`src/rtl/uart_pkg.sv`:
```
`default_nettype none
// ============================================================================
// Module      : uart_pkg
// Description : Shared types and constants for the buffered UART transmitter.
// Revision    : 1.0 - initial release
// ============================================================================
package uart_pkg;

    typedef enum logic [2:0] {
        IDLE   = 3'd0,
        START  = 3'd1,
        DATA   = 3'd2,
        PARITY = 3'd3,
        STOP   = 3'd4
    } tx_state_t;

    localparam logic UART_IDLE_LVL  = 1'b1;
    localparam logic UART_START_LVL = 1'b0;

    function automatic int clog2(input int value);
        int r;
        r = 0;
        for (int i = 0; i < 31; i++) begin
            if ((1 << i) < value) r = i + 1;
        end
        return r;
    endfunction

endpackage
`default_nettype wire

```
`src/rtl/uart_tx_fifo.sv`:
```
`default_nettype none
// ============================================================================
// Module      : uart_tx_fifo
// Description : Synchronous write FIFO with registered full/empty flags.
// Revision    : 1.0 - initial release
// ============================================================================
module uart_tx_fifo
    import uart_pkg::*;
#(
    parameter int DATA_W     = 8,
    parameter int FIFO_DEPTH = 4
) (
    input  logic              clk,
    input  logic              rst,
    input  logic              i_push,
    input  logic [DATA_W-1:0] i_data,
    input  logic              i_pop,
    output logic [DATA_W-1:0] o_data,
    output logic              o_full,
    output logic              o_empty
);

    localparam int c_ptr_w = (clog2(FIFO_DEPTH) < 1) ? 1 : clog2(FIFO_DEPTH);
    localparam int c_cnt_w = c_ptr_w + 1;
    localparam logic [c_cnt_w-1:0] c_depth = c_cnt_w'(FIFO_DEPTH);

    logic [DATA_W-1:0]  r_mem [FIFO_DEPTH];
    logic [c_ptr_w-1:0] r_wr_ptr;
    logic [c_ptr_w-1:0] r_rd_ptr;
    logic [c_cnt_w-1:0] r_count;
    logic [c_cnt_w-1:0] w_count_nxt;
    logic               r_full;
    logic               r_empty;
    logic               w_do_push;
    logic               w_do_pop;

    // A full FIFO drops the write even when a pop frees a slot this cycle.
    assign w_do_push = i_push & ~r_full;
    assign w_do_pop  = i_pop & ~r_empty;

    always_comb begin
        w_count_nxt = r_count;
        case ({w_do_push, w_do_pop})
            2'b10:   w_count_nxt = r_count + 1'b1;
            2'b01:   w_count_nxt = r_count - 1'b1;
            default: w_count_nxt = r_count;
        endcase
    end

    always_ff @(posedge clk) begin
        if (w_do_push) r_mem[r_wr_ptr] <= i_data;
    end

    always_ff @(posedge clk) begin
        if (rst) begin
            r_wr_ptr <= '0;
            r_rd_ptr <= '0;
            r_count  <= '0;
            r_full   <= 1'b0;
            r_empty  <= 1'b1;
        end else begin
            if (w_do_push) r_wr_ptr <= r_wr_ptr + 1'b1;
            if (w_do_pop)  r_rd_ptr <= r_rd_ptr + 1'b1;
            r_count <= w_count_nxt;
            r_full  <= (w_count_nxt == c_depth);
            r_empty <= (w_count_nxt == '0);
        end
    end

    assign o_data  = r_mem[r_rd_ptr];
    assign o_full  = r_full;
    assign o_empty = r_empty;

endmodule
`default_nettype wire

```
`src/rtl/uart_tx_buffered.sv`:
```
`default_nettype none
// ============================================================================
// Module      : uart_tx_buffered
// Description : FIFO-buffered UART transmitter driven by a 16x oversample tick.
//               Define UART_TX_PARITY_EN to append an even parity bit (8E1).
// Revision    : 1.0 - initial release
// ============================================================================
module uart_tx_buffered
    import uart_pkg::*;
#(
    parameter int DATA_W     = 8,
    parameter int FIFO_DEPTH = 4,
    parameter int OVERSAMPLE = 16
) (
    input  logic              clk,
    input  logic              rst,
    input  logic              i_b_tick,
    input  logic              i_wr_en,
    input  logic [DATA_W-1:0] i_wr_data,
    output logic              o_full,
    output logic              o_empty,
    output logic              o_tx,
    output logic              o_tx_busy,
    output logic              o_tx_done
);

    localparam int c_tick_w = (clog2(OVERSAMPLE) < 1) ? 1 : clog2(OVERSAMPLE);
    localparam int c_bit_w  = (clog2(DATA_W) < 1) ? 1 : clog2(DATA_W);
    localparam logic [c_tick_w-1:0] c_tick_last = c_tick_w'(OVERSAMPLE - 1);
    localparam logic [c_bit_w-1:0]  c_bit_last  = c_bit_w'(DATA_W - 1);

    tx_state_t           r_state;
    logic [c_tick_w-1:0] r_tick_cnt;
    logic [c_bit_w-1:0]  r_bit_cnt;
    logic [DATA_W-1:0]   r_shift;
    logic                r_tx;
    logic                r_busy;
    logic                r_done;
`ifdef UART_TX_PARITY_EN
    logic                r_parity;
`endif

    logic [DATA_W-1:0]   w_fifo_data;
    logic                w_fifo_full;
    logic                w_fifo_empty;
    logic                w_bit_end;
    logic                w_pop;

    uart_tx_fifo #(
        .DATA_W     (DATA_W),
        .FIFO_DEPTH (FIFO_DEPTH)
    ) u_fifo (
        .clk     (clk),
        .rst     (rst),
        .i_push  (i_wr_en),
        .i_data  (i_wr_data),
        .i_pop   (w_pop),
        .o_data  (w_fifo_data),
        .o_full  (w_fifo_full),
        .o_empty (w_fifo_empty)
    );

    assign w_bit_end = i_b_tick && (r_tick_cnt == c_tick_last);
    // Pop from IDLE, or at the end of STOP so the next start bit follows with no gap.
    assign w_pop = ~w_fifo_empty &&
                   ((r_state == IDLE) || ((r_state == STOP) && w_bit_end));

    always_ff @(posedge clk) begin
        if (rst) begin
            r_state    <= IDLE;
            r_tick_cnt <= '0;
            r_bit_cnt  <= '0;
            r_shift    <= '0;
            r_tx       <= UART_IDLE_LVL;
            r_busy     <= 1'b0;
            r_done     <= 1'b0;
`ifdef UART_TX_PARITY_EN
            r_parity   <= 1'b0;
`endif
        end else begin
            r_done <= 1'b0;
            if ((r_state != IDLE) && i_b_tick) begin
                r_tick_cnt <= w_bit_end ? '0 : r_tick_cnt + 1'b1;
            end

            case (r_state)
                IDLE: begin
                    if (w_pop) begin
                        r_shift <= w_fifo_data;
                        r_state <= START;
                        r_tx    <= UART_START_LVL;
                        r_busy  <= 1'b1;
`ifdef UART_TX_PARITY_EN
                        r_parity <= ^w_fifo_data;
`endif
                    end
                end

                START: begin
                    if (w_bit_end) begin
                        r_state   <= DATA;
                        r_tx      <= r_shift[0];
                        r_bit_cnt <= '0;
                    end
                end

                DATA: begin
                    if (w_bit_end) begin
                        if (r_bit_cnt == c_bit_last) begin
`ifdef UART_TX_PARITY_EN
                            r_state <= PARITY;
                            r_tx    <= r_parity;
`else
                            r_state <= STOP;
                            r_tx    <= UART_IDLE_LVL;
`endif
                        end else begin
                            r_shift   <= r_shift >> 1;
                            r_tx      <= r_shift[1];
                            r_bit_cnt <= r_bit_cnt + 1'b1;
                        end
                    end
                end

`ifdef UART_TX_PARITY_EN
                PARITY: begin
                    if (w_bit_end) begin
                        r_state <= STOP;
                        r_tx    <= UART_IDLE_LVL;
                    end
                end
`endif

                STOP: begin
                    if (w_bit_end) begin
                        r_done <= 1'b1;
                        if (w_pop) begin
                            r_shift <= w_fifo_data;
                            r_state <= START;
                            r_tx    <= UART_START_LVL;
`ifdef UART_TX_PARITY_EN
                            r_parity <= ^w_fifo_data;
`endif
                        end else begin
                            r_state <= IDLE;
                            r_busy  <= 1'b0;
                        end
                    end
                end

                default: begin
                    r_state <= IDLE;
                    r_tx    <= UART_IDLE_LVL;
                    r_busy  <= 1'b0;
                end
            endcase
        end
    end

    assign o_full    = w_fifo_full;
    assign o_empty   = w_fifo_empty;
    assign o_tx      = r_tx;
    assign o_tx_busy = r_busy;
    assign o_tx_done = r_done;

endmodule
`default_nettype wire

```
`config.mk`:
```
export PLATFORM = ihp-sg13g2
export DESIGN_NAME = uart_tx_buffered
export DESIGN_NICKNAME = d
export VERILOG_FILES = /design/src/rtl/uart_pkg.sv /design/src/rtl/uart_tx_fifo.sv /design/src/rtl/uart_tx_buffered.sv
export SDC_FILE = /design/constraint.sdc
export NUM_CORES = 1
export LEC_CHECK = 0
export ABC_AREA = 1
export BUFFER_PORTS_ARGS = -buffer_cell sg13g2_buf_2
export CORE_UTILIZATION = 46
export DETAILED_ROUTE_END_ITERATION = 8
export GPL_TIMING_DRIVEN = 0
export PLACE_DENSITY = 0.65
export SLEW_MARGIN = 40
export SYNTH_ARGS = -nofsm -noshare
export SYNTH_HDL_FRONTEND = slang
export SYNTH_SLANG_ARGS = --single-unit
export TNS_END_PERCENT = 30
```
`constraint.sdc`:
```
create_clock -name clk -period 1.97 [get_ports clk]
set_input_delay 0.197 -clock clk [delete_from_list [all_inputs] [get_ports clk]]
set_output_delay 0.197 -clock clk [all_outputs]
set_load 0.01 [all_outputs]
```
`ihp-sg13g2_excerpts/config.mk`:
```
# From ihp-sg13g2/config.mk (excerpt)
# The design's config.mk overrides what is set with ?=.
export DONT_USE_CELLS += \
sg13g2_lgcp_1 \
sg13g2_sighold \
sg13g2_slgcp_1 \
sg13g2_dfrbp_2
export MIN_ROUTING_LAYER    ?= Metal2
export MAX_ROUTING_LAYER    ?= Metal5
```
`ihp-sg13g2_excerpts/tech.lef`:
```
# From ihp-sg13g2/lef/sg13g2_tech.lef (excerpt)
LAYER Metal2
  TYPE ROUTING ;
  DIRECTION VERTICAL ;
  PITCH 0.48 ;
  WIDTH 0.20 ;
END Metal2
LAYER Metal3
  TYPE ROUTING ;
  DIRECTION HORIZONTAL ;
  PITCH 0.42 ;
  WIDTH 0.20 ;
END Metal3
LAYER Metal4
  TYPE ROUTING ;
  DIRECTION VERTICAL ;
  PITCH 0.48 ;
  WIDTH 0.20 ;
END Metal4
LAYER Metal5
  TYPE ROUTING ;
  DIRECTION HORIZONTAL ;
  PITCH 0.42 ;
  WIDTH 0.20 ;
END Metal5
# From ihp-sg13g2/lef/sg13g2_stdcell.lef (excerpt)
SITE CoreSite
  CLASS CORE ;
  SIZE 0.48 BY 3.78 ;
END CoreSite
```
`ihp-sg13g2_excerpts/setRC.tcl`:
```
# From ihp-sg13g2/setRC.tcl (excerpt)
# kohm/um and pF/um, for estimates until the routed wires are extracted.
set_layer_rc -layer Metal2 -resistance 2.53519E-03 -capacitance 1.69121E-04
set_layer_rc -layer Metal3 -resistance 1.54329E-03 -capacitance 1.82832E-04
set_layer_rc -layer Metal4 -resistance 6.31424E-04 -capacitance 1.66454E-04
set_layer_rc -layer Metal5 -resistance 6.84051E-04 -capacitance 8.57431E-05
set_wire_rc -signal -resistance 2.07259E-03 -capacitance 1.73072E-04
set_wire_rc -clock -resistance 2.48603E-03 -capacitance 1.44812E-04
```
`ihp-sg13g2_excerpts/cells.lib`:
```
/* Parts of the Liberty data used for synthesis and timing (excerpt, values as in the source).
   Cells: for some kinds of gate, the type with the most total area after synthesis of run 1. Some
   cells of the worst setup path after layout of run 1 are included. Some of that path's arcs have
   their delay table, with only the index points near the path's slews and loads. Of an arc's
   conditions, only those that set its delay on the path are kept. Other cells, attributes and
   tables are omitted. */
/* ihp-sg13g2/lib/sg13g2_stdcell_typ_1p20V_25C.lib */
library (sg13g2_stdcell_typ_1p20V_25C) {
  delay_model : table_lookup;
  capacitive_load_unit (1,pf);
  leakage_power_unit : "1pW";
  time_unit : "1ns";
  voltage_unit : "1V";
  nom_temperature : 25;
  nom_voltage : 1.2;
  operating_conditions (sg13g2_stdcell_typ_1p20V_25C) {
    process : 1;
    temperature : 25;
    voltage : 1.2;
  }
  lu_table_template (TIMING_DELAY_7x7ds1) {
    variable_1 : input_net_transition;
    variable_2 : total_output_net_capacitance;
  }
  cell (sg13g2_a21oi_1) {
    area : 9.072;
    cell_leakage_power : 114.477;
    pin (Y) {
      direction : "output";
      function : "!((A1*A2)+B1)";
      max_capacitance : 0.3;
      timing () {
        related_pin : "A2";
        timing_sense : negative_unate;
        timing_type : combinational;
        cell_fall (TIMING_DELAY_7x7ds1) {
          index_1 ("0.0186, 0.0966");
          index_2 ("0.001, 0.0234");
          values ( \
            "0.0437264, 0.138243", \
            "0.0725252, 0.175583" \
          );
        }
      }
      timing () {
        related_pin : "B1";
        timing_sense : negative_unate;
        timing_type : combinational;
        when : "(A1 * !A2)";
        cell_rise (TIMING_DELAY_7x7ds1) {
          index_1 ("0.0186, 0.0966");
          index_2 ("0.001, 0.0234");
          values ( \
            "0.0442518, 0.177882", \
            "0.0714742, 0.213119" \
          );
        }
      }
    }
    pin (A1) {
      direction : "input";
      capacitance : 0.00301392;
      rise_capacitance : 0.00298592;
      fall_capacitance : 0.00304192;
    }
    pin (A2) {
      direction : "input";
      capacitance : 0.00304949;
      rise_capacitance : 0.00309582;
      fall_capacitance : 0.00300316;
    }
    pin (B1) {
      direction : "input";
      capacitance : 0.00287829;
      rise_capacitance : 0.0029488;
      fall_capacitance : 0.00280779;
    }
  }
  cell (sg13g2_buf_1) {
    area : 7.2576;
    pin (X) {
      direction : "output";
      function : "A";
      max_capacitance : 0.3;
      timing () {
        related_pin : "A";
        timing_sense : positive_unate;
        timing_type : combinational;
        cell_rise (TIMING_DELAY_7x7ds1) {
          index_1 ("0.0186, 0.0966");
          index_2 ("0.039, 0.0648, 0.108");
          values ( \
            "0.158891, 0.230819, 0.350969", \
            "0.192875, 0.26469, 0.385024" \
          );
        }
        cell_fall (TIMING_DELAY_7x7ds1) {
          index_1 ("0.0186, 0.0966, 0.174");
          index_2 ("0.001, 0.0234, 0.039, 0.0648");
          values ( \
            "0.0526983, 0.107891, 0.142774, 0.200168", \
            "0.0854813, 0.142136, 0.177085, 0.234525", \
            "0.105421, 0.163464, 0.198522, 0.256115" \
          );
        }
      }
    }
    pin (A) {
      direction : "input";
      capacitance : 0.00226339;
      rise_capacitance : 0.00229273;
      fall_capacitance : 0.00223405;
    }
  }
  cell (sg13g2_dfrbpq_1) {
    area : 48.9888;
    cell_leakage_power : 510.516;
    pin (Q) {
      direction : "output";
      function : "IQ";
      max_capacitance : 0.3;
      timing () {
        related_pin : "CLK";
        timing_sense : non_unate;
        timing_type : rising_edge;
        cell_rise (TIMING_DELAY_7x7ds1) {
          index_1 ("0.0186, 0.0966");
          index_2 ("0.001, 0.0234, 0.039");
          values ( \
            "0.156312, 0.221556, 0.264872", \
            "0.193883, 0.259702, 0.303134" \
          );
        }
      }
    }
    pin (CLK) {
      direction : "input";
      capacitance : 0.00276968;
      rise_capacitance : 0.00296935;
      fall_capacitance : 0.00253673;
    }
    pin (D) {
      direction : "input";
      capacitance : 0.00141962;
      rise_capacitance : 0.00140953;
      fall_capacitance : 0.00142972;
    }
    pin (RESET_B) {
      direction : "input";
      capacitance : 0.00508666;
      rise_capacitance : 0.00509659;
      fall_capacitance : 0.00507838;
    }
    ff (IQ,IQN) {
      clear : "RESET_B'";
      clocked_on : "CLK";
      next_state : "D";
    }
  }
  cell (sg13g2_inv_1) {
    area : 5.4432;
    cell_leakage_power : 63.0032;
    pin (Y) {
      direction : "output";
      function : "!(A)";
      max_capacitance : 0.3;
      timing () {
        related_pin : "A";
        timing_sense : negative_unate;
        timing_type : combinational;
        cell_fall (TIMING_DELAY_7x7ds1) {
          index_1 ("0.0966, 0.174, 0.3294");
          index_2 ("0.0234, 0.039");
          values ( \
            "0.11785, 0.155482", \
            "0.151895, 0.196172", \
            "0.20284, 0.259958" \
          );
        }
      }
    }
    pin (A) {
      direction : "input";
      capacitance : 0.00286745;
      rise_capacitance : 0.0029192;
      fall_capacitance : 0.00281571;
    }
  }
  cell (sg13g2_nand2_1) {
    area : 7.2576;
    cell_leakage_power : 81.2456;
    pin (Y) {
      direction : "output";
      function : "!(A*B)";
      max_capacitance : 0.3;
    }
    pin (A) {
      direction : "input";
      capacitance : 0.00288593;
      rise_capacitance : 0.00292764;
      fall_capacitance : 0.00284422;
    }
    pin (B) {
      direction : "input";
      capacitance : 0.00297812;
      rise_capacitance : 0.00309603;
      fall_capacitance : 0.0028602;
    }
  }
  cell (sg13g2_o21ai_1) {
    area : 9.072;
    cell_leakage_power : 126.64;
    pin (Y) {
      direction : "output";
      function : "!((A1+A2)*B1)";
      max_capacitance : 0.3;
      timing () {
        related_pin : "A1";
        timing_sense : negative_unate;
        timing_type : combinational;
        cell_rise (TIMING_DELAY_7x7ds1) {
          index_1 ("0.0966, 0.174");
          index_2 ("0.001, 0.0234");
          values ( \
            "0.0953483, 0.256032", \
            "0.113884, 0.283765" \
          );
        }
      }
    }
    pin (A1) {
      direction : "input";
      capacitance : 0.00337155;
      rise_capacitance : 0.00346418;
      fall_capacitance : 0.00327892;
    }
    pin (A2) {
      direction : "input";
      capacitance : 0.0033406;
      rise_capacitance : 0.00352754;
      fall_capacitance : 0.00315366;
    }
    pin (B1) {
      direction : "input";
      capacitance : 0.00320963;
      rise_capacitance : 0.00329962;
      fall_capacitance : 0.00311964;
    }
  }
}
```
# Word-level counts from Yosys, hierarchy flattened
# Memory sizes are Yosys's and may differ from the RTL's. A register that Yosys moved wholly into a read port is not among the register bits.
# Index checks and enable logic that the tools add are counted.
# totals
reg_bits	30
latch_bits	0
ramBits	32
rom_bits	0
in_bits	12
word_cells	90
mem_count	1
# mem_list
name	words	width	read_ports	rd_clocked_by_memory_dff	write_ports	line	source
u_fifo.r_mem	4	8	1	1	1	uart_tx_fifo.sv:27	logic [DATA_W-1:0] r_mem [FIFO_DEPTH];
# classes
addsub	6
n_mul	0
div_mod_pow	0
order_cmp	0
n_eq_ne	15
n_shift	0
muxes	33
n_bitwise	6
reduce_logical	17
# op_table
cell	n
2-to-1 mux 8 bit	4
2-to-1 mux 3 bit	8
case mux 8 bit (3 select lines)	1
2-to-1 mux 1 bit	12
inequality test 2 bit, second input constant	6
case mux 3 bit (2 select lines)	2
case mux 3 bit (4 select lines)	1
AND reduction 4 bit	3
== test 3 bit, second input constant	3
adder 3 x 1 -> 3 bit, second input constant	2
zero test 3 bit	2
nonzero test 3 bit	2
AND reduction 5 bit	1
adder 2 x 1 -> 2 bit, second input constant	2
adder 4 x 1 -> 4 bit, second input constant	1
== test 4 bit, second input constant	1
logical AND 1 bit	4
2-to-1 mux 2 bit	2
2-to-1 mux 4 bit	1
inverter 1 bit	4
case mux 1 bit (4 select lines)	1
OR reduction 2 bit	2
== test 3 x 1 -> 1 bit, second input constant	1
== test 3 x 2 -> 1 bit, second input constant	1
other kinds (9)	10

# Depth between registers and ports, before layout
# Gate-level depths: netlist of run 1.
# logic_depth
ltp_word	9
depth_mapped	12
depth_no_buf	12

# Hierarchy
# Synthesis of run 1 repeated with hierarchy kept, for this count alone.
# hier_totals
hier_cells	373
hier_area_um2	5729.5
# modules_own_cells
mod	n_inst	cells_per_inst	area_per_inst_um2
uart_tx_fifo	1	221	3603.1
uart_tx_buffered	1	152	2126.4

# Worst setup path after synthesis of run 1
# No wires, ideal clock.
# synth_path
kind	reg2reg
from	register r_tick_cnt[0]
to	register u_fifo.r_full (netlist: u_fifo.o_full)
setup_ns	0.121
arrival_ns	0.895
slack_ns	0.954
stages_incl_launch_ff	12
path_buffers	0
period_less_slack_ns	1.016
path_cell_list	dfrbpq_1 nand2_2 nor2b_2 nand2_2 nand2_2 nand2_2 nand3_1 nand2_1 nand2_1 nand2_2 nor2b_2 nor2b_2
# synth_between
elab_chain_len	9
# synth_rtl
item	line	source
start: declaration	uart_tx_buffered.sv:33	logic [c_tick_w-1:0] r_tick_cnt;
start signal: assignment	uart_tx_buffered.sv:83	r_tick_cnt <= w_bit_end ? '0 : r_tick_cnt + 1'b1;
== test 4 bit (*)	uart_tx_buffered.sv:63	assign w_bit_end = i_b_tick && (r_tick_cnt == c_tick_last);
logical AND 1 bit (*)	uart_tx_buffered.sv:63	
logical AND 1 bit (*)	uart_tx_buffered.sv:66	((r_state == IDLE) || ((r_state == STOP) && w_bit_end));
logical OR 1 bit (*)	uart_tx_buffered.sv:66	
logical AND 1 bit (*)	uart_tx_buffered.sv:65	assign w_pop = ~w_fifo_empty &&
AND 1 bit (*)	uart_tx_fifo.sv:39	assign w_do_pop = i_pop & ~r_empty;
== test 2 x 1 -> 1 bit or == test 2 bit (tied branches)	uart_tx_fifo.sv:43	case ({w_do_push, w_do_pop})
case mux 3 bit (2 select lines) (*)	uart_tx_fifo.sv:43	
== test 3 bit (*)	uart_tx_fifo.sv:65	r_full <= (w_count_nxt == c_depth);
end signal: assignment	uart_tx_fifo.sv:65	
end: declaration	uart_tx_fifo.sv:32	logic r_full;
# Mark *: on every way between the ends. The rest lies on a longest branch, timed or not.
# A chain may end at the register's enable or synchronous reset.

# The excerpt's cells in the synthesized netlist of run 1
# synth_cells_by_type
lib_cell	n	area_um2
dfrbpq_1	64	3135.3
a21oi_1	50	453.6
o21ai_1	47	426.4
nand2_1	50	362.9
inv_1	36	196.0
buf_1	7	50.8
other types (18)	105	981.6
total	359	5606.5

# Slew, load and delay along the final worst setup path of run 1
# Loads are pin plus wire capacitance. Wire resistance can move a delay away from a plain table lookup.
# layout_path_start
kind	reg2reg
launch_clock_arrival_ns	0.3324
# layout_path_arcs
lib_cell	arc	edges	wire_delay_in_ns	in_slew_ns	load_pF	arc_delay_ns
dfrbpq_1	CLK -> Q	rise -> rise	0.0000	0.0316	0.0050	0.1742
buf_2	A -> X	rise -> rise	0.0000	0.0315	0.0103	0.0764
buf_1	A -> X	rise -> rise	0.0000	0.0323	0.0480	0.1897
inv_1	A -> Y	rise -> fall	0.0005	0.2003	0.0265	0.1697
buf_1	A -> X	fall -> fall	0.0001	0.1210	0.0160	0.1299
buf_1	A -> X	fall -> fall	0.0001	0.0595	0.0508	0.1867
o21ai_1	A1 -> Y	fall -> rise	0.0005	0.1614	0.0065	0.1525
a21oi_1	A1 -> Y	rise -> fall	0.0001	0.1088	0.0098	0.1150
a21oi_1	B1 -> Y	fall -> rise	0.0002	0.0856	0.0044	0.0893
a21oi_1	A2 -> Y	rise -> fall	0.0000	0.0723	0.0021	0.0686
# layout_capture
arrival_ns	1.6862
t_required_ns	2.1788
slack_ns	0.4926

==> results.md, run 1 <==
* Outcome: finished, violations left
* Violated checks: fanout limit
* Vias in the first global route at 2,614
* Final HPWL DP at 7.190 mm
* CTS root buffer: buf_4
* Worst-margin pin slew at 247.7 ps
* Syn Area/Cell at 15.62 um^2
* Gpl congestion at 0.4612
* Layout area overhead at 19.39%
* TNS Setup at 0 ps
* Hold Crit Class: in2reg
* Clock Sinks at 64
* Crit path time final at 1477 ps
* Core area at 11,630 um^2
* Clock buffer count from CTS at 17
* IO Count at 17
* Die Ht at 145.4 um
* DIE AREA at 21,140 um^2
* Ys flop type: dfrbpq_1
* Post-DRT Antenna Nets at 0
* Crit path DAT at 1690 ps
* Top Family by Delay on Critical Path: buffers and inverters
* PortBufs at 15
* CTS tree: done
* Pins over their fanout limit at 1
* Final max-slew violation count at 0
* Clk slew on worst S/H paths at 30 ps
* Hold WS at 71.71 ps
* DRT Pass-1 Iters at 4
* CTS Hold Bufs at 0
* Setup Viol. Count Final at 0
* Skew-Pair Late Insertion Delay at 330 ps
* Post-CTS setup buffers at 0
* DRT Metal2 WL at 4.980 mm
* Total leakage power at 0.3359 uW
* Unique masters post-synth at 24
* DR WL Metal4 at 68 um
* Initial Util at 48.19%
* Most frequent cell after synthesis: dfrbpq_1
* Worst VDD drop at 5.466 mV
* Max Clk Rate at 676.9 MHz
* Mapped Area at 5606 um^2
* CP Data Required Time at 2180 ps
* Via count at 2,502
* Tcrit/Tclk final at 74.99%
* Worst R2R Path Depth at 9
* Clock Path Buffers at 2
* Pre-CTS WS at 504.3 ps
* GRT overflow at 0
* WL final at 9.497 mm
* Final-report hold violation count at 0
* Largest net degree at the start of global routing at 17
* Cell taking the most area after synthesis: dfrbpq_1
* # nets final at 482
* CP Capture Type: flip-flop
* Capturing point of the worst reg2reg path: r_shift[4]
* Drt first-iter violations at 132
* Clock Skews at 2.873 ps
* Cell Chain, Critical Path: buf_2, buf_1, inv_1, buf_1, buf_1, o21ai_1, a21oi_1, a21oi_1, a21oi_1
* Worst Setup EP: r_shift[4]
* Cell Pwr Density at 719.9 nW/um^2
* Ant. Diodes at 0
* Sequential area share after synthesis at 55.92%
* Die width at 145.4 um
* Tap Cells at 0
* First-pass GRT wire length at 15.52 mm
* Setup WS post-layout at 492.6 ps
* Via density at 5.346
* Ys Warns at 1
* Critical path type: reg2reg
* Post-route DRC at 0
* Synth cell count leaders: 64 x dfrbpq_1, 50 x a21oi_1, 50 x nand2_1
* CP bufs+invs at 5
* Initial antenna violation count at 0
* Crit-path max FO at 8
* Slowest cell on the critical path: buf_1
* Synth Register Bits at 64
* Power consumption at 4818 uW
* Reg2reg setup slack at 490 ps
* Top cell type's share of synthesized area at 55.92%
* Ratio of cells with drive above 1 in the final layout at 12.61%
* Metal3 wire len at 4.448 mm
* RSZ-0062 raised after global routing: false
* Mapped Cells at 359
* Max-Cap Viols at 0
* Slew HR at 90.12%
* CP peak stage delay at 190 ps
* Worst path depth at 9
* WL per Instance at 20.29 um
* FP Rows at 28
* CTS resizes at 0
* Global Route Usage Sum at 6.577%
* Synth area leaders: dfrbpq_1 56%, a21oi_1 8.1%, o21ai_1 7.6%, nand2_1 6.5%, inv_1 3.5%
* H-Tree Depth at 4
* Element type at the critical path start: flip-flop
worst min path at each step:
stage / slack (ps) / end / cells after the start / startpoint
finish: 70 / o_tx_done / 2 / rst
global route: 60 / o_tx_done / 2 / rst
CTS: 70 / o_tx_done / 2 / rst
detailed placement: 280 / u_fifo.r_mem[0][3] / 2 / u_fifo.r_mem[0][3]
global placement: 270 / u_fifo.r_rd_ptr[1] / 1 / u_fifo.r_rd_ptr[1]
floorplan: 260 / flip-flop / 1 / u_fifo.r_rd_ptr[1]
kinds of logic after synthesis:
group                  Yosys count  share of synthesized area, %
flip-flops                      64                         55.92
other                            1                        0.1295
AO/OA/AOI/OAI                   99                         16.15
buffers and inverters           53                         6.246
AND/OR/NAND/NOR                142                         21.55
where the power goes:
part	total, uW	internal (uW)	switching (uW)
combinational	1240	517	720
sequential	2620	2450	161
clock	966	611	354
layer usage:
layer | share of wire (%) | up-vias | track usage, %
Metal3 | 47 | 17 | 11.02
Metal4 | 0.72 | 0 | 0
Metal2 | 52 | 1097 | 15.85
Metal1 | - | 1388 | -
Metal5 | 0 | - | 0
cell type report:
cell class	instances	area, um^2
Buffer	14	128.8
Clock buffer	17	391.9
Fill cell	665	4941
Inverter	39	221.4
Multi-Input combinational cell	241	2114
Sequential cell	64	3135
Tie cell	64	464.5
Timing Repair Buffer	29	237.7
sequential cells by signal, indices dropped and copies added, names as in the netlist, named ones only:
signal / flops
o_tx_done: 1
u_fifo.o_empty: 1
u_fifo.r_count: 3
u_fifo.r_mem: 32
o_tx: 1
r_shift: 8
r_bit_cnt: 3
u_fifo.o_full: 1
o_tx_busy: 1
r_state: 3
r_tick_cnt: 4
u_fifo.r_wr_ptr: 2
u_fifo.r_rd_ptr: 2
cells in the final DEF, fill, tap and decap left out, drive strengths merged, types with 2 or more instances in the layout:
cell type  synthesis  layout
nand2             57      57
nor2b              9       9
inv               39      39
nor2              26      26
o21ai             47      47
nand2b            19      19
nand3             18      18
a21oi             50      50
buf               14      60
dfrbpq            64      64
tiehi              1      64
nand4              2       2
nor3              10      10
through the flow:
stage	cell area [um^2]	utilization (%)	std cells
floorplan	6064	-	422
global placement	6200	53.29	437
detailed placement	6301	54.16	451
CTS	6693	57.53	468
global route	6693	57.53	468
finish	6693	57.53	468
(Power assumes the default switching activity.)
==> run 2: changes to the inputs <==
--- a/config.mk
+++ b/config.mk
@@ -5,7 +5,7 @@
 export SDC_FILE = /design/constraint.sdc
 export NUM_CORES = 1
 export LEC_CHECK = 0
-export ABC_AREA = 1
+export ABC_AREA = 0
 export BUFFER_PORTS_ARGS = -buffer_cell sg13g2_buf_2
 export CORE_UTILIZATION = 46
 export DETAILED_ROUTE_END_ITERATION = 8
==> constraint.sdc (replaced) <==
create_clock -name clk -period 1.5 [get_ports clk]
set_input_delay 0.15 -clock clk [delete_from_list [all_inputs] [get_ports clk]]
set_output_delay 0.15 -clock clk [all_outputs]
set_load 0.01 [all_outputs]
==> run 2 against run 1 <==
Routed wire length fell by 7.6%; synthesized cell count fell by 23%; sequential share of layout area fell by 0.91 points; the run still ends with fanout limit unresolved; clock power rose by 30%; count of clock-buffer cells in the layout did not move; highest routed layer is now Metal5; worst hold slack got worse by 36 ps; setup slack got worse by 400 ps.
==> results.md, run 2 <==
* Outcome: finished, violations left (unchanged)
* Violated checks: fanout limit (unchanged)
* Syn Area/Cell at 20.78 um^2 (was 15.62 um^2)
* Post-route DRC at 0 (unchanged)
* Top cell by count, worst path: buf_2
* Slew HR at 81.56% (was 90.12%)
* Clk slew on worst S/H paths at 30 ps (about the same)
* Cell Pwr Density at 765.6 nW/um^2 (was 719.9 nW/um^2)
* Worst R2R Path Depth at 7 (was 9)
* Final cell count without fillers at 384 (was 468)
* DIE AREA at 21,510 um^2 (was 21,140 um^2)
* Pins over their fanout limit at 1 (unchanged)
* # nets final at 398 (was 482)
* Drt first-iter violations at 117 (was 132)
* Clock buffer count from CTS at 17 (unchanged)
* Critical path type: reg2reg (unchanged)
* CTS Hold Bufs at 0 (unchanged)
* FP Rows at 29 (was 28)
* CP Capture Type: flip-flop (unchanged)
* DRT Pass-1 Iters at 4 (unchanged)
* Most frequent cells in the layout: 64 x dfrbpq_1, 64 x tiehi, 44 x mux2_1 (was 64 x dfrbpq_1, 64 x tiehi, 50 x nand2_1, 50 x a21oi_1, 47 x o21ai_1)
* Tap Cells at 0 (unchanged)
* Ys flop type: dfrbpq_1 (unchanged)
* IO Count at 17 (unchanged)
* Setup Viol. Count Final at 0 (unchanged)
* Hold Crit Class: in2reg (unchanged)
* Mapped Area at 5735 um^2 (was 5606 um^2)
* Top Family by Delay on Critical Path: simple AND/OR/NAND/NOR gates (was buffers and inverters)
* Clock Sinks at 64 (unchanged)
* Power consumption at 5226 uW (was 4818 uW)
* Capturing point of the worst reg2reg path: u_fifo.o_empty (was r_shift[4])
* Most frequent cell after synthesis: dfrbpq_1 (unchanged)
* WL per Instance at 22.85 um (was 20.29 um)
* DRT Metal2 WL at 4.525 mm (was 4.980 mm)
* Final HPWL DP at 6.172 mm (was 7.190 mm)
* Global Route Usage Sum at 6.072% (was 6.577%)
* Initial Util at 46.98% (was 48.19%)
* Max Clk Rate at 709.9 MHz (was 676.9 MHz)
* Slowest cell on the critical path: dfrbpq_1 (was buf_1)
* Total leakage power at 0.3693 uW (was 0.3359 uW)
* TNS Setup at 0 ps (unchanged)
* Biggest regs: u_fifo.r_mem x32, r_shift x8, r_tick_cnt x4 (unchanged)
* Max reg flops at 32 (unchanged)
* Crit path DAT at 1620 ps (was 1690 ps)
* First-pass GRT wire length at 14.46 mm (was 15.52 mm)
* Worst hold path depth at 2 (unchanged)
* Tcrit/Tclk final at 93.91% (was 74.99%)
* Hold WS at 35.72 ps (was 71.71 ps)
* Max-Cap Viols at 0 (unchanged)
* PortBufs at 16 (was 15)
* Skew-Pair Late Insertion Delay at 330 ps (about the same)
* Synth area leaders: dfrbpq_1 55%, mux2_1 14%, mux4_1 5.3%, nor2_1 3.7%, o21ai_1 2.8% (was dfrbpq_1 56%, a21oi_1 8.1%, o21ai_1 7.6%, nand2_1 6.5%, inv_1 3.5%)
* Pre-CTS WS at -89.50 ps (was 504.3 ps)
* Die width at 146.7 um (was 145.4 um)
* Synth Register Bits at 64 (unchanged)
* GRT overflow at 0 (unchanged)
* Via count at 2,208 (was 2,502)
* Vias in the first global route at 2,360 (was 2,614)
* Cell taking the most area after synthesis: dfrbpq_1 (unchanged)
* Initial antenna violation count at 0 (unchanged)
* H-Tree Depth at 4 (unchanged)
* Element type at the critical path start: flip-flop (unchanged)
* CP Data Required Time at 1710 ps (was 2180 ps)
* Largest net degree at the start of global routing at 17 (unchanged)
* Biggest register: u_fifo.r_mem (unchanged)
* Unique masters post-synth at 32 (was 24)
* WL final at 8.774 mm (was 9.497 mm)
* CTS tree: done (unchanged)
* CP peak stage delay at 210 ps (was 190 ps)
* Die Ht at 146.7 um (was 145.4 um)
* Final-report hold violation count at 0 (unchanged)
* Reg2reg setup slack at 90 ps (was 490 ps)
* Synth cell count leaders: 64 x dfrbpq_1, 44 x mux2_1, 29 x nor2_1 (was 64 x dfrbpq_1, 50 x a21oi_1, 50 x nand2_1)
* Worst Hold End: u_fifo.r_mem[2][4] (was o_tx_done)
* Worst r2r src: r_tick_cnt[2]
* Sequential area share after synthesis at 54.67% (was 55.92%)
* Via density at 5.750 (was 5.346)
* Cell Chain, Critical Path: nand4_1, o21ai_1, buf_2, and2_1, buf_2, mux2_1, or4_1 (was buf_2, buf_1, inv_1, buf_1, buf_1, o21ai_1, a21oi_1, a21oi_1, a21oi_1)
* Gpl congestion at 0.4635 (was 0.4612)
* Metal3 wire len at 4.016 mm (was 4.448 mm)
* Setup WS post-layout at 91.38 ps (was 492.6 ps)
* Crit path time final at 1409 ps (was 1477 ps)
* Clock Skews at 5.132 ps (was 2.873 ps)
* Mapped Cells at 276 (was 359)
* CTS root buffer: buf_4 (unchanged)
* Ys Warns at 1 (unchanged)
* Core area at 12,210 um^2 (was 11,630 um^2)
* Ant. Diodes at 0 (unchanged)
* CP bufs+invs at 2 (was 5)
* Worst VDD drop at 6.019 mV (was 5.466 mV)
* Crit-path max FO at 8 (unchanged)
* Worst-margin pin slew at 462.4 ps (was 247.7 ps)
* Ratio of cells with drive above 1 in the final layout at 12.24% (was 12.61%)
* DP Cell Count at 362 (was 451)
* Final max-slew violation count at 0 (unchanged)
* Layout area overhead at 19.01% (was 19.39%)
* Post-DRT Antenna Nets at 0 (unchanged)
* Clock Path Buffers at 2 (unchanged)
* DR WL Metal4 at 231 um (was 68 um)
* Top cell type's share of synthesized area at 54.67% (was 55.92%)
* Min-delay src: i_wr_data[4] (was rst)
-- run 2: kinds of logic (layout without fill, tap and decap cells) --
family	count (synthesis)	count (layout)	share of synthesized area (%)
AOI/OAI and AO/OA	34	34	5.692
and+or+nand+nor	100	100	15.82
xor gates and xnor gates	8	8	2.025
buffers and inverters	17	62	2.436
muxes	52	52	19.23
DFF	64	64	54.67
other	1	64	0.1265
-- run 2: cell type report --
class                   count  area (um^2)
repair buffers             28        237.7
inverters                   7        38.10
clock buffers              17        391.9
tie cells                  64        464.5
flip-flops and latches     64         3135
fillers                   668         5382
plain buffers              10        101.6
multi-input cells         194         2457
-- run 2: metal layers --
| layer | share of wire [%] | vias up | GRT usage [%] |
|---|---|---|---|
| Metal5 | 0.011 | - | 0 |
| Metal4 | 2.6 | 2 | 0.1716 |
| Metal3 | 46 | 38 | 10.03 |
| Metal2 | 52 | 975 | 14.63 |
| Metal1 | - | 1193 | - |
-- run 2: timing repair --
item / in CTS / in global routing
setup buffers: 2 / 3
pin swaps: 3 / 1
resized for setup: 0 / 2
cloned: 0 / 0
setup endpoints to repair: 7 / 10
-- run 2: how the worst max path moves through the flow --
stage | startpoint | to | slack, ps | cells after the start
6_report | r_tick_cnt[2] | u_fifo.o_empty | 90 | 7
5_1_grt | r_tick_cnt[2] | u_fifo.o_empty | -30 | 7
4_1_cts | r_tick_cnt[2] | u_fifo.o_empty | -40 | 6
3_5_place_dp | r_state[1] | r_shift[5] | -90 | 8
3_3_place_gp | i_b_tick | u_fifo.o_empty | -40 | 7
2_1_floorplan | r_tick_cnt[1] | u_fifo.o_empty | 220 | 6
-- run 2: worst reg2reg max path, stage delays in order, from the launching register on --
cell and delay, ps:
dfrbpq_1 210, nand4_1 200, o21ai_1 140, buf_2 130
and2_1 90, buf_2 130, mux2_1 180, or4_1 190
-- run 2: report_power, final --
| part | switching [uW] | internal [uW] | total [uW] |
|---|---|---|---|
| combinational | 329 | 526 | 854 |
| sequential | 178 | 2930 | 3110 |
| clock | 462 | 801 | 1260 |
| total | 968 | 4260 | 5230 |
-- run 2: per-stage QoR --
step	utilization [%]	cell area, um^2
after detailed placement	52.33	6389
after global placement	51.92	6338
after floorplan	-	6193
after global routing	55.92	6826
final	55.92	6826
after CTS	55.68	6797
==> run 3: changes to the inputs <==
--- a/config.mk
+++ b/config.mk
@@ -7,10 +7,13 @@
 export LEC_CHECK = 0
 export ABC_AREA = 0
 export BUFFER_PORTS_ARGS = -buffer_cell sg13g2_buf_2
+export CELL_PAD_IN_SITES_DETAIL_PLACEMENT = 1
+export CELL_PAD_IN_SITES_GLOBAL_PLACEMENT = 1
 export CORE_UTILIZATION = 46
 export DETAILED_ROUTE_END_ITERATION = 8
 export GPL_TIMING_DRIVEN = 0
-export PLACE_DENSITY = 0.65
+export PLACE_DENSITY = 0.75
+export SETUP_SLACK_MARGIN = 0.2
 export SLEW_MARGIN = 40
 export SYNTH_ARGS = -nofsm -noshare
 export SYNTH_HDL_FRONTEND = slang
==> run 3 against run 2 <==
The run still ends with fanout limit unresolved; total power grew 1.6%; flip-flop and latch count unchanged; die area stayed put; critical path depth down 1; count of clock-buffer cells in the layout did not move; cell count increased by 2.1%; routed wire length grew 7.9%; sequential power about the same; global-route usage rose by 0.54 points; highest routed layer is now Metal4.
==> results.md, run 3 (synthesis results as in run 2) <==
* Outcome: finished, violations left (unchanged)
* Violated checks: fanout limit (unchanged)
* Critical path type: reg2reg (unchanged)
* Ant. Diodes at 0 (unchanged)
* Power consumption at 5310 uW (was 5226 uW)
* DRT Pass-1 Iters at 4 (unchanged)
* CP peak stage delay at 200 ps (was 210 ps)
* Worst-margin pin slew at 466.1 ps (was 462.4 ps)
* Final HPWL DP at 6.742 mm (was 6.172 mm)
* P_int at 4315 uW (was 4257 uW)
* PortBufs at 16 (unchanged)
* Cell Pwr Density at 754.9 nW/um^2 (was 765.6 nW/um^2)
* Tcrit/Tclk final at 85.04% (was 93.91%)
* Pre-CTS WS at -160.7 ps (was -89.50 ps)
* Global Route Usage Sum at 6.617% (was 6.072%)
* Via count at 2,213 (was 2,208)
* Skew-Pair Late Insertion Delay at 330 ps (about the same)
* Final max-slew violation count at 0 (unchanged)
* Clock Skews at 3.765 ps (was 5.132 ps)
* Clock buffer count from CTS at 17 (unchanged)
* IO Count at 17 (unchanged)
* Setup Viol. Count Final at 0 (unchanged)
* Via density at 5.645 (was 5.750)
* Crit path DAT at 1490 ps (was 1620 ps)
* DRT Metal2 WL at 5.448 mm (was 4.525 mm)
* Hold Crit Class: in2reg (unchanged)
* Top layer in use: Metal4 (was Metal5)
* Core area at 12,210 um^2 (unchanged)
* Max-Cap Viols at 0 (unchanged)
* First-pass GRT wire length at 15.87 mm (was 14.46 mm)
* Layout fillers at 767 (was 668)
* Clock Sinks at 64 (unchanged)
* Register area at 3144 um^2 (was 3135 um^2)
* Layout Utilization at 57.62% (was 55.92%)
* # nets final at 406 (was 398)
* NetSw at 994.5 uW (was 968.1 uW)
* Die Ht at 146.7 um (unchanged)
* Initial antenna violation count at 0 (unchanged)
* CTS tree: done (unchanged)
* GRT overflow at 0 (unchanged)
* Most frequent cells in the layout: 64 x tiehi, 59 x dfrbpq_1, 44 x mux2_1 (was 64 x dfrbpq_1, 64 x tiehi, 44 x mux2_1)
* Pins over their fanout limit at 1 (unchanged)
* DR WL Metal4 at 116 um (was 231 um)
* Max Clk Rate at 783.9 MHz (was 709.9 MHz)
* Combinational power share at 17.4% (was 16.3%)
* Post-DRT Antenna Nets at 0 (unchanged)
* Biggest register: u_fifo.r_mem (unchanged)
* Vias in the first global route at 2,526 (was 2,360)
* Initial Util at 46.98% (unchanged)
* FP Rows at 29 (unchanged)
* Crit-path max FO at 8 (unchanged)
* Biggest regs: u_fifo.r_mem x32, r_shift x8, r_tick_cnt x4 (unchanged)
* Worst VDD drop at 6.557 mV (was 6.019 mV)
* Cell Chain, Critical Path: nand4_1, o21ai_1, and2_1, buf_8, mux2_1, or4_1 (was nand4_1, o21ai_1, buf_2, and2_1, buf_2, mux2_1, or4_1)
* Tap Cells at 0 (unchanged)
* Crit path time final at 1276 ps (was 1409 ps)
* DIE AREA at 21,510 um^2 (unchanged)
* Layout area overhead at 22.65% (was 19.01%)
* Seq pwr share at 58.7% (was 59.5%)
* WL final at 9.471 mm (was 8.774 mm)
* Clock share of power at 23.9% (was 24.2%)
* Gpl congestion at 0.4533 (was 0.4635)
* CP Data Required Time at 1710 ps (about the same)
* Final-report hold violation count at 0 (unchanged)
* Slowest cell on the critical path: dfrbpq_2 (was dfrbpq_1)
* Setup WS post-layout at 224.3 ps (was 91.38 ps)
* H-Tree Depth at 4 (unchanged)
* CTS Hold Bufs at 0 (unchanged)
* Metal3 wire len at 3.905 mm (was 4.016 mm)
* Hold WS at 35.41 ps (was 35.72 ps)
* RSZ-0062 raised after global routing: true
* Most common cell after layout, fill and taps aside: tiehi
* Multi-input logic area at 2477 um^2 (was 2457 um^2)
* Slew HR at 81.41% (was 81.56%)
* Ratio of cells with drive above 1 in the final layout at 16.33% (was 12.24%)
* Clk slew on worst S/H paths at 30 ps (about the same)
* Die width at 146.7 um (unchanged)
* Largest net degree at the start of global routing at 17 (unchanged)
* Clock Path Buffers at 2 (unchanged)
* Post-route DRC at 0 (unchanged)
* Total leakage power at 0.3293 uW (was 0.3693 uW)
* Drt first-iter violations at 128 (was 117)
* CP Capture Type: flip-flop (unchanged)
* Switching portion of total power at 18.73% (was 18.53%)
* CTS root buffer: buf_4 (unchanged)
* WL per Instance at 24.16 um (was 22.85 um)
* Max reg flops at 32 (unchanged)
* Element type at the critical path start: flip-flop (unchanged)
[run 3: changes by cell type in the layout (fill, tap and decap cells not counted), moves of 3 or more]
| cell | change |
|---|---|
| dfrbpq_1 | -5 |
| dfrbpq_2 | +5 |
| buf_8 | +5 |
| nor2b_2 | +3 |
| nor2b_1 | -3 |
[run 3: through the flow]
step / cell area [um^2] / cells / TNS [ps]
5_1_grt: 7034 / 392 / 0
6_report: 7034 / 392 / 0
2_1_floorplan: 6193 / 339 / 0
3_5_place_dp: 6389 / 362 / -805.5
3_3_place_gp: 6338 / 355 / -23.08
4_1_cts: 6868 / 386 / 0
[run 3: power groups by stage]
stage | registers [uW] | logic [uW] | clock network (uW)
finish | 3120 | 926 | 1270
global placement | 3120 | 822 | 0
floorplan | 3070 | 690 | 0
CTS | 3120 | 878 | 1310
global route | 3160 | 1030 | 1390
detailed placement | 3140 | 845 | 0
[run 3: worst paths after layout]
path / startpoint / slack (ps) / depth (start not counted) / to
setup / recovery: r_tick_cnt[1] / 220 / 6 / u_fifo.o_empty
hold / removal: i_wr_data[5] / 40 / 2 / u_fifo.r_mem[3][5]
setup reg to reg: r_tick_cnt[1] / 220 / 6 / u_fifo.o_empty
hold reg to reg: u_fifo.r_mem[3][0] / 320 / 1 / u_fifo.r_mem[3][0]
[run 3: area by class of cell]
| class | count | area share (%) |
|---|---|---|
| inverters | 7 | 0.5417 |
| plain buffers | 10 | 1.857 |
| repair buffers | 36 | 5.520 |
| tie cells | 64 | 6.603 |
| flip-flops and latches | 64 | 44.70 |
| clock buffers | 17 | 5.571 |
| multi-input cells | 194 | 35.21 |
[run 3: per-layer routing]
metal   vias to the layer above  track usage, %
Metal3                       14           9.685
Metal5                        -               0
Metal2                      989           17.76
Metal1                     1210               -
Metal4                        0               0
[run 3: critical path: cells and delay by family (launching register included)]
kind / cells / cell delay, ps
AND/OR/NAND/NOR: 3 / 510
flip-flops: 1 / 200
AO/OA/AOI/OAI: 1 / 200
multiplexers: 1 / 160
buffers and inverters: 1 / 90
[run 3: what timing repair did]
item                       CTS  global route
setup buffers                7             6
setup endpoints to repair   16            41
resized for setup           10            14
pin swaps                    5            13
